File: src/rtl/mem_seq_pkg.sv
// Shared types and defaults for the SRAM access sequencer.
package mem_seq_pkg;

    typedef enum logic [1:0] {
        IDLE  = 2'd0,
        WAIT  = 2'd1,
        ABORT = 2'd2
    } mem_seq_state_e;

    localparam logic [31:0] SRAM_BASE_DEF   = 32'h0001_0000;
    localparam logic [31:0] SRAM_SIZE_DEF   = 32'h0001_0000;
    localparam int          TIMEOUT_CYC_DEF = 16;

    // Offset compare avoids overflow when the window ends at the top of the address space.
    function automatic logic in_sram_window(input logic [31:0] addr,
                                            input logic [31:0] base,
                                            input logic [31:0] size);
        logic [31:0] offs;
        offs = addr - base;
        return (addr >= base) && (offs < size);
    endfunction

endpackage

File: src/rtl/mem_seq_ctrl.sv
// Stalls the core around SRAM-window loads/stores, runs the req/ack handshake
// and aborts with a sticky error if the SRAM does not answer in time.
//
// state | meaning
// IDLE  | evaluate current instruction, pass non-SRAM accesses through
// WAIT  | request outstanding, PC stalled until ack or timeout
// ABORT | timed out: retire instruction without writeback, flag error
module mem_seq_ctrl
    import mem_seq_pkg::*;
#(
    parameter logic [31:0] SRAM_BASE   = SRAM_BASE_DEF,
    parameter logic [31:0] SRAM_SIZE   = SRAM_SIZE_DEF,
    parameter int          TIMEOUT_CYC = TIMEOUT_CYC_DEF
) (
    input  logic        i_clk,
    input  logic        i_reset,
    input  logic        i_insn_vld,
    input  logic        i_mem_rden,
    input  logic        i_mem_wren,
    input  logic [31:0] i_lsu_addr,
    input  logic        i_sram_ack,
    input  logic        i_err_clr,
    output logic        o_pc_en,
    output logic        o_rd_wren_en,
    output logic        o_sram_req,
    output logic        o_sram_we,
    output logic        o_busy,
    output logic        o_err_pulse,
    output logic        o_err_flag,
    output logic [15:0] o_stall_cnt
);

    localparam int TW = (TIMEOUT_CYC > 1) ? $clog2(TIMEOUT_CYC) : 1;
    localparam logic [TW-1:0] TLIM = TW'(TIMEOUT_CYC - 1);

    mem_seq_state_e state;
    logic           we_q;
    logic [TW-1:0]  tcnt;
    logic           hit;
    logic           tmo;

    assign hit = i_insn_vld & (i_mem_rden | i_mem_wren)
               & in_sram_window(i_lsu_addr, SRAM_BASE, SRAM_SIZE);
    assign tmo = (tcnt == TLIM);

    // Stall/writeback gating must act in the same cycle as the decode.
    always_comb begin
        o_pc_en      = 1'b1;
        o_rd_wren_en = 1'b1;
        o_sram_req   = 1'b0;
        o_sram_we    = 1'b0;
        case (state)
            IDLE: begin
                if (hit) begin
                    o_pc_en      = 1'b0;
                    o_rd_wren_en = 1'b0;
                end
            end
            WAIT: begin
                o_sram_req = 1'b1;
                o_sram_we  = we_q;
                if (i_sram_ack) begin
                    o_pc_en      = 1'b1;
                    o_rd_wren_en = ~we_q;
                end else begin
                    o_pc_en      = 1'b0;
                    o_rd_wren_en = 1'b0;
                end
            end
            ABORT: begin
                o_pc_en      = 1'b1;
                o_rd_wren_en = 1'b0;
            end
            default: begin
                o_pc_en      = 1'b1;
                o_rd_wren_en = 1'b1;
            end
        endcase
    end

    always_ff @(posedge i_clk or posedge i_reset) begin
        if (i_reset) begin
            state       <= IDLE;
            we_q        <= 1'b0;
            tcnt        <= '0;
            o_err_flag  <= 1'b0;
            o_stall_cnt <= '0;
        end else begin
            case (state)
                IDLE: begin
                    if (hit) begin
                        we_q  <= i_mem_wren;
                        tcnt  <= '0;
                        state <= WAIT;
                    end
                end
                WAIT: begin
                    if (i_sram_ack) begin
                        state <= IDLE;
                    end else if (tmo) begin
                        state <= ABORT;
                    end else begin
                        tcnt <= tcnt + TW'(1);
                    end
                end
                ABORT:   state <= IDLE;
                default: state <= IDLE;
            endcase

            // A new abort outranks a simultaneous clear.
            if (state == ABORT) begin
                o_err_flag <= 1'b1;
            end else if (i_err_clr) begin
                o_err_flag <= 1'b0;
            end

            if (!o_pc_en && (o_stall_cnt != 16'hFFFF)) begin
                o_stall_cnt <= o_stall_cnt + 16'd1;
            end
        end
    end

    assign o_busy      = (state != IDLE);
    assign o_err_pulse = (state == ABORT);

endmodule

File: config.mk
export PLATFORM = asap7
export DESIGN_NAME = mem_seq_ctrl
export DESIGN_NICKNAME = d
export VERILOG_FILES = /design/src/rtl/mem_seq_pkg.sv /design/src/rtl/mem_seq_ctrl.sv
export SDC_FILE = /design/constraint.sdc
export NUM_CORES = 1
export LEC_CHECK = 0
export BUFFER_PORTS_ARGS = -buffer_cell BUFx2_ASAP7_75t_R
export CAP_MARGIN = 20
export CORE_UTILIZATION = 39
export CORNER = BC
export DETAILED_ROUTE_END_ITERATION = 12
export GPL_TIMING_DRIVEN = 0
export PLACE_DENSITY = 0.74
export SLEW_MARGIN = 20
export SYNTH_ARGS = -nofsm -noshare
export SYNTH_HDL_FRONTEND = slang
export SYNTH_SLANG_ARGS = --single-unit
File: constraint.sdc
# times in ps, capacitances in fF
create_clock -name i_clk -period 240 [get_ports i_clk]
set_input_delay 0 -clock i_clk [delete_from_list [all_inputs] [get_ports i_clk]]
set_output_delay 0 -clock i_clk [all_outputs]
set_load 2 [all_outputs]
Word-level counts from Yosys, hierarchy flattened
Cells that the tools add are included.
{"block": "word_totals", "reg_bits": 24, "out_inout_bits": 23, "wordCells": 49}
{"block": "op_classes", "n_addsub": 3, "n_lt_le_gt_ge": 2, "n_eq_ne": 8, "n_mux": 17, "n_bitwise": 4, "n_reduce_logical": 10}
{"cell": ">= comparator 32 x 17 -> 1 bit (second input constant)", "n": 1}
{"cell": "less-than comparator 32 x 17 -> 1 bit (second input constant)", "n": 1}
{"cell": "subtractor 32 x 17 -> 32 bit (second input constant)", "n": 1}
{"cell": "adder 16 x 1 -> 16 bit (second input constant)", "n": 1}
{"cell": "!= test 16 bit (second input constant)", "n": 1}
{"cell": "2-to-1 mux 4 bit", "n": 3}
{"cell": "one-hot mux 4 bit (2 select lines)", "n": 1}
{"cell": "2-to-1 mux 1 bit", "n": 7}
{"cell": "2-to-1 mux 2 bit", "n": 3}
{"cell": "!= test 2 bit (second input constant)", "n": 3}
{"cell": "nonzero test 2 bit", "n": 3}
{"cell": "adder 4 x 1 -> 4 bit (second input constant)", "n": 1}
{"cell": "== test 4 bit (second input constant)", "n": 1}
{"cell": "one-hot mux 2 bit (2 select lines)", "n": 1}
{"cell": "AND reduction 2 bit", "n": 2}
{"cell": "AND reduction 4 bit", "n": 1}
{"cell": "!= test 3 bit (second input constant)", "n": 1}
{"cell": "one-hot mux 1 bit (3 select lines)", "n": 1}
{"cell": "AND 1 bit", "n": 2}
{"cell": "== test 2 x 1 -> 1 bit (second input constant)", "n": 1}
{"cell": "== test 2 bit (second input constant)", "n": 1}
{"cell": "logical AND 1 bit", "n": 2}
{"cell": "logical NOT 2 bit", "n": 1}
{"cell": "one-hot mux 1 bit (2 select lines)", "n": 1}
{"cell": "3 further kinds", "n": 3}

Logic depth before layout (Yosys ltp)
Gate-level depths: netlist (run 1).
{"block": "depth", "ltp_word": 8, "mapped_depth": 8, "mapped_depth_nobuf": 6}

Worst setup path before layout (run 1)
Ideal clock, no wire load.
{"block": "synth_path", "path_type": "reg-to-reg", "from": "register o_stall_cnt[1]", "to": "register o_stall_cnt[2]", "setup_time_ps": 14.7, "t_arrival_ps": 213.0, "path_slack_ps": 12.3, "path_stages_with_launch": 8, "path_cell_list": "DFFASRHQNx1 > OR4x1 > OR5x1 > NOR2x1 > AO21x2 > BUFx6f > NOR3x1 > XNOR2x2"}
{"block": "synth_between", "elab_chain_cells": 2, "elab_cells_between_ends": 3}
{"item": "from (decl)", "line": "mem_seq_ctrl.sv:30", "source": "output logic [15:0] o_stall_cnt"}
{"item": "from (signal assigned)", "line": "mem_seq_ctrl.sv:118", "source": "o_stall_cnt <= o_stall_cnt + 16'd1;"}
{"item": "parallel branches: the longest is 2 deep, another holds adder 16 x 1 -> 16 bit"}
Parallel ways; which one is timed is not known.
A chain may end at the register's enable or synchronous reset.

Final worst setup path (run 1)
{"block": "layout_path", "from": "register o_stall_cnt[3]", "to": "register o_stall_cnt[7]"}
Same word-level chain as after synthesis.

==> flow_summary_export.csv, run 1 <==
group,metric,value,unit
outcome,outcome,"finished clean",
finish,synthToLayoutAreaGrowth,38.0,%
worst_setup_path,timing.rr.end,"o_stall_cnt[7]",
sta,slew_viol_final,0,
clock_tree,cts_tree,"done",
floorplan,dieArea,81.8,sq um
worst_setup_path,crit_chain,"OR4x1, OR5x1, NOR2x1, AO21x2, BUFx6f, NOR3x1, XNOR2x2",
placed_design,port_buffers,45,
worst_setup_path,crit_required,263,ps
worst_hold_path,holdPathEnd,"state[1]",
synthesis,netlist_area,19.4,sq um
clock_tree,cts_resized,0,
worst_setup_path,cp_max_fo,10,
worst_hold_path,min_from,"i_sram_ack",
finish,final_nets,262,
clock_tree,numCtsBuffers,3,
synthesis,netlist-cell-type-count,25,
placed_design,dpl_cell_area,25.1,sq um
power,ir_worst_vdd,2370,uV
synthesis,syn_avg_cell_area,0.146,sq um
global_routing,grt_pass1_vias,1370,
synthesis,netlist_instances,133,
clock_tree,cts-root-buf,"BUFx2",
floorplan,die_width,9.05,um
sta,hold_violations,0,
worst_setup_path,reg2reg_from,"o_stall_cnt[3]",
worst_setup_path,critPathArrivalTime,258,ps
finish,final_common_cell,"BUFx2",
global_routing,overflow,0,
finish,diodes,0,
clock_tree,clock_path_buffers,2,
route,num_vias,1440,
worst_setup_path,max_stage_delay,51,ps
floorplan,rows,25,
global_routing,grt_pass1_wl,572,um
worst_setup_path,crit_buf_inv,1,
worst_setup_path,crit_path_end_kind,"flop",
synthesis,yosys_warnings,1,
worst_setup_path,r2r_cells,7,
worst_setup_path,crit_family,"simple AND/OR/NAND/NOR gates",
floorplan,start_util,0.409,
clock_tree,h-tree-depth,1,
route,post-route-drc-count,0,
global_routing,grt_usage,0.0548,
clock_tree,cts.sinks,24,
sta,slew-limit-headroom,0.539,
route,drt_wl_total,363,um
sta,tns,0,ps
sta,skew,3.23,ps
sta,worstMarginPinSlew,147,ps
route,via_per_inst,5.31,
clock_tree,clock_latency,36,ps
power,p_per_area,9510,mW/mm^2
sta,min_period,234,ps
synthesis,ys_seq_elements,24,
worst_setup_path,slowest_stage,"DFFASRHQNx1",
global_routing,grt_max_degree,25,
route,drtIter0Drc,19,
synthesis,yosysSeqAreaShare,0.470,
finish,drive_gt1_frac,0.452,
route,post_drt_wl_per_cell,1.34,um
sta,fmaxAchievable,4270,MHz
finish,fin_area,26.7,sq um
finish,fill_cells,281,
sta,finalSetupViolCount,0,
floorplan,pin_count,62,
finish,layout_common_cells,"BUFx2 (55), INVx1 (27), DFFASRHQNx1 (24), TIEHIx1 (24)",
route,drt-pass1-iter-count,2,
floorplan,core_area,47.4,sq um
run,cap_violations,0,
placed_design,place_congestion,0.498,
sta,period_share,0.976,
floorplan,fp.dieH,9.05,um
finish,fin_util,0.564,
placed_design,place_hpwl,267,um
worst_setup_path,cp-start-kind,"flop",
worst_hold_path,worstHoldPathCells,4,
worst_setup_path,worstSetupPathType,"flop to flop",
clock_tree,clk_pin_slew,28,ps
route,ant_nets,0,
power,p_leak,0.0153,uW
worst_hold_path,hold_class,"primary input to flop",
worst_setup_path,rrSetupSlack,6,ps
## area by class of cell
| type | count | area, sq um | share of cell area |
|---|---|---|---|
| plain buffers | 4 | 0.539 | 0.0202 |
| flip-flops and latches | 24 | 9.10 | 0.340 |
| multi-input cells | 77 | 8.50 | 0.318 |
| tie cells | 24 | 1.05 | 0.0393 |
| well taps | 50 | 1.46 | 0.0546 |
| inverters | 27 | 1.18 | 0.0442 |
| repair buffers | 62 | 4.68 | 0.175 |
| clock buffers | 3 | 0.219 | 0.00818 |
## sequential cells by signal (all words and copies together) (netlist names)
signal / flops
tcnt: 4
state: 2
o_err_flag: 1
we_q: 1
o_stall_cnt: 16
## metal layers
metal | wire length [um] | vias up | GRT usage | share of wire
M2 | 143 | 776 | 0.124 | 0.39
M6 | 0 | 0 | 0 | 0
M1 | - | 581 | - | -
M3 | 164 | 76 | 0.104 | 0.45
M5 | 4 | 0 | 0.0136 | 0.011
M7 | 0 | - | 0 | 0
M4 | 51 | 7 | 0.0276 | 0.14
## worst reg2reg max path, stage delays in order, from the launching register on
cell and delay [ps]:
DFFASRHQNx1 51, OR4x1 37, OR5x1 44, NOR2x1 13, AO21x2 19, BUFx6f 19, NOR3x1 16, XNOR2x2 23
## report_power, final
part	internal [uW]	leakage (uW)	total [uW]	switching [uW]
Combinational	32.0	0.0123	61.6	29.6
Sequential	125	0.00284	132	7.26
Clock	17.2	0.000130	60.2	43.0
## metrics by stage
| stage | std cells | setup WS (ps) | hold slack, ps | power (uW) |
|---|---|---|---|---|
| finish | 271 | 5.86 | 2.49 | 254 |
| global route | 271 | -0.550 | 1.02 | 263 |
| CTS | 263 | 0.274 | 0.00627 | 253 |
| detailed placement | 251 | -2.28 | 18.4 | 189 |
| global placement | 251 | -1.46 | 18.4 | 189 |
| floorplan | 156 | 12.3 | 4.88 | 171 |
## kinds of logic (layout without fill, tap and decap cells)
logic type | after synthesis | count (layout) | share of synthesized area
and+or+nand+nor | 51 | 51 | 0.270
xor gates and xnor gates | 9 | 9 | 0.0761
DFF | 24 | 24 | 0.470
other | 1 | 24 | 0.00226
buffers and inverters | 31 | 96 | 0.0889
AOI/OAI and AO/OA | 17 | 17 | 0.0926
## Yosys cell counts, drive strengths merged
cell	count	area, sq um
AND2	6	0.525
AND3	1	0.0875
AO21	5	0.452
AOI21	1	0.117
BUF	4	0.539
DFFASRHQN	24	9.10
INV	27	1.18
NAND2	6	0.525
NOR2	7	0.612
NOR3	2	0.321
OA21	4	0.408
OA211	1	0.117
OAI21	6	0.700
OR2	2	0.175
OR3	13	1.52
OR4	11	1.12
OR5	3	0.350
TIEHI	1	0.0437
XNOR2	9	1.47
## what timing repair did
item	4_1_cts	5_1_grt
setup endpoints to repair	4	4
endpoints found under the hold margin	22	1
hold buffers	5	1
gates cloned	0	0
setup buffers	4	7
pin swaps	0	2
## worst max-delay path by stage
stage | start | end | cells after the start
global placement | o_stall_cnt[1] | o_stall_cnt[2] | 7
finish | o_stall_cnt[3] | o_stall_cnt[7] | 7
floorplan | o_stall_cnt[1] | o_stall_cnt[2] | 7
global route | o_stall_cnt[3] | o_stall_cnt[7] | 7
detailed placement | o_stall_cnt[1] | o_stall_cnt[7] | 7
CTS | o_stall_cnt[3] | o_stall_cnt[7] | 7
Note: power is estimated with default switching activity, not from simulation.
==> run 2, diff against run 1 <==
Settings changed: CORE_ASPECT_RATIO from default to 0.5, GPL_TIMING_DRIVEN 0 to default.
==> run 2 against run 1 <==
Net effect:
- clock power up 12%
- worst hold slack worse by 2.0 ps
- via count up 1.5%
- combinational power down 4.4%
- worst setup slack better by 7.9 ps
- critical path type unchanged
==> flow_summary_export.csv, run 2 (same netlist as run 1, synthesis figures left out) <==
group,metric,value,unit
worst_setup_path,crit_chain,"OR5x1, OR5x1, NOR2x1, AO21x2, NOR3x1, XNOR2x2",
finish,diodes,0,
finish,layout_common_cells,"BUFx2 (55), INVx1 (27), DFFASRHQNx1 (24), TIEHIx1 (24), OR4x1 (11)",
route,post-route-drc-count,0,
finish,largest_registers,"o_stall_cnt: 16 flops, tcnt: 4 flops, state: 2 flops",
clock_tree,numCtsBuffers,3,
worst_setup_path,r2r_cells,6,
global_routing,overflow,0,
worst_hold_path,holdPathEnd,"state[0]",
finish,drive_gt1_frac,0.440,
sta,worstMarginPinSlew,144,ps
worst_setup_path,rrSetupSlack,14,ps
sta,period_share,0.943,
clock_tree,clock_latency,38,ps
sta,finalSetupViolCount,0,
worst_setup_path,crit_buf_inv,0,
worst_setup_path,crit_cells,6,
finish,regMostFlops,"o_stall_cnt",
floorplan,dieArea,83.5,sq um
route,drt_wl_total,374,um
worst_setup_path,max_stage_delay,51,ps
sta,hold_violations,0,
route,post_drt_wl_per_cell,1.48,um
clock_tree,cts_tree,"done",
global_routing,grt_pass1_vias,1464,
finish,final_common_cell,"BUFx2",
global_routing,grt_usage,0.0566,
clock_tree,cts_setup_buffers,0,
clock_tree,holdBufCountCts,7,
placed_design,pre_cts_ws,18.9,ps
sta,tns,0,ps
sta,rsz0062_at_grt,"false",
worst_setup_path,crit_family,"simple AND/OR/NAND/NOR gates",
floorplan,pin_count,62,
floorplan,core_area,48.3,sq um
worst_setup_path,crit_path_frequent_cell,"OR5x1",
power,p_per_area,10100,mW/mm^2
power,ir_worst_vdd,3300,uV
clock_tree,cts-root-buf,"BUFx2",
placed_design,port_buffers,45,
clock_tree,h-tree-depth,1,
clock_tree,clock_path_buffers,2,
worst_setup_path,reg2reg_from,"o_stall_cnt[9]",
clock_tree,cts.sinks,24,
route,drt-pass1-iter-count,3,
power,p_leak,0.0141,uW
worst_hold_path,min_from,"i_sram_ack",
sta,skew,3.62,ps
route,num_vias,1461,
finish,fin_cells,252,
clock_tree,clk_pin_slew,32,ps
finish,synthToLayoutAreaGrowth,32.5,%
floorplan,fp.dieH,6.98,um
worst_setup_path,slowest_stage,"DFFASRHQNx1",
placed_design,place_congestion,0.531,
worst_hold_path,worstHoldPathCells,4,
route,ant_nets,0,
placed_design,dp.cells,241,
worst_setup_path,worstSetupPathType,"flop to flop",
route,via_per_inst,5.80,
finish,final_nets,256,
floorplan,rows,18,
run,cap_violations,0,
floorplan,start_util,0.401,
worst_setup_path,crit_path_end_kind,"flop",
sta,fmaxAchievable,4420,MHz
finish,largest_reg_flops,16,
worst_setup_path,cp_max_fo,10,
sta,worst_slack,13.8,ps
sta,slew_viol_final,0,
worst_setup_path,crit_required,268,ps
floorplan,die_width,12.0,um
route,drtIter0Drc,35,
sta,whs,0.441,ps
worst_setup_path,timing.rr.end,"o_stall_cnt[7]",
outcome,outcome,"finished clean",
placed_design,place_hpwl,296,um
sta,slew-limit-headroom,0.550,
finish,fill_cells,260,
clock_tree,cts_resized,0,
global_routing,grt_pass1_wl,624,um
worst_setup_path,crit_start,"o_stall_cnt[9]",
worst_setup_path,cp-start-kind,"flop",
global_routing,grt_max_degree,25,
worst_setup_path,critPathArrivalTime,254,ps
worst_hold_path,hold_class,"primary input to flop",
sta,min_period,226,ps
[run 2: cell count changes in the layout (fill, tap and decap cells not counted)]
| cell | delta |
|---|---|
| BUFx3 | -3 |
| BUFx6f | -2 |
| BUFx8 | -1 |
| INVx3 | +1 |
[run 2: worst max path at each step]
stage                      to
2_1_floorplan  o_stall_cnt[2]
3_3_place_gp   o_stall_cnt[2]
3_5_place_dp   o_stall_cnt[7]
4_1_cts        o_stall_cnt[7]
5_1_grt        o_stall_cnt[7]
6_report       o_stall_cnt[7]
[run 2: per-stage QoR]
step / area (sq um) / total power, uW / utilization
finish: 25.7 / 260 / 0.531
floorplan: 20.4 / 171 / -
global route: 25.7 / 269 / 0.531
global placement: 24.9 / 193 / 0.515
CTS: 25.7 / 262 / 0.531
detailed placement: 24.9 / 194 / 0.515
[run 2: where the power goes]
group	internal [uW]	switching, uW
combinational	30.8	28.0
sequential	125	8.91
clock	19.6	47.9
total	175	84.8
[run 2: per-layer routing]
layer | vias to the layer above | GRT usage | wire length [um]
M1 | 569 | - | -
M2 | 809 | 0.117 | 135
M3 | 66 | 0.120 | 183
M4 | 17 | 0.0227 | 43
M5 | 0 | 0.0164 | 12
M6 | 0 | 0 | 0
M7 | - | 0 | 0
[run 2: layout make-up]
class | instances | area, sq um | area share
clock inverters | 1 | 0.0729 | 0.00284
inverters | 27 | 1.18 | 0.0460
multi-input cells | 77 | 8.50 | 0.331
flip-flops and latches | 24 | 9.10 | 0.355
tie cells | 24 | 1.05 | 0.0409
well taps | 36 | 1.05 | 0.0409
clock buffers | 3 | 0.219 | 0.00852
repair buffers | 60 | 4.49 | 0.175
[run 2: tightest hold or removal path, stage by stage]
cell     delay [ps]
BUFx2            10
BUFx2            12
OR3x4            19
OAI21x1          10
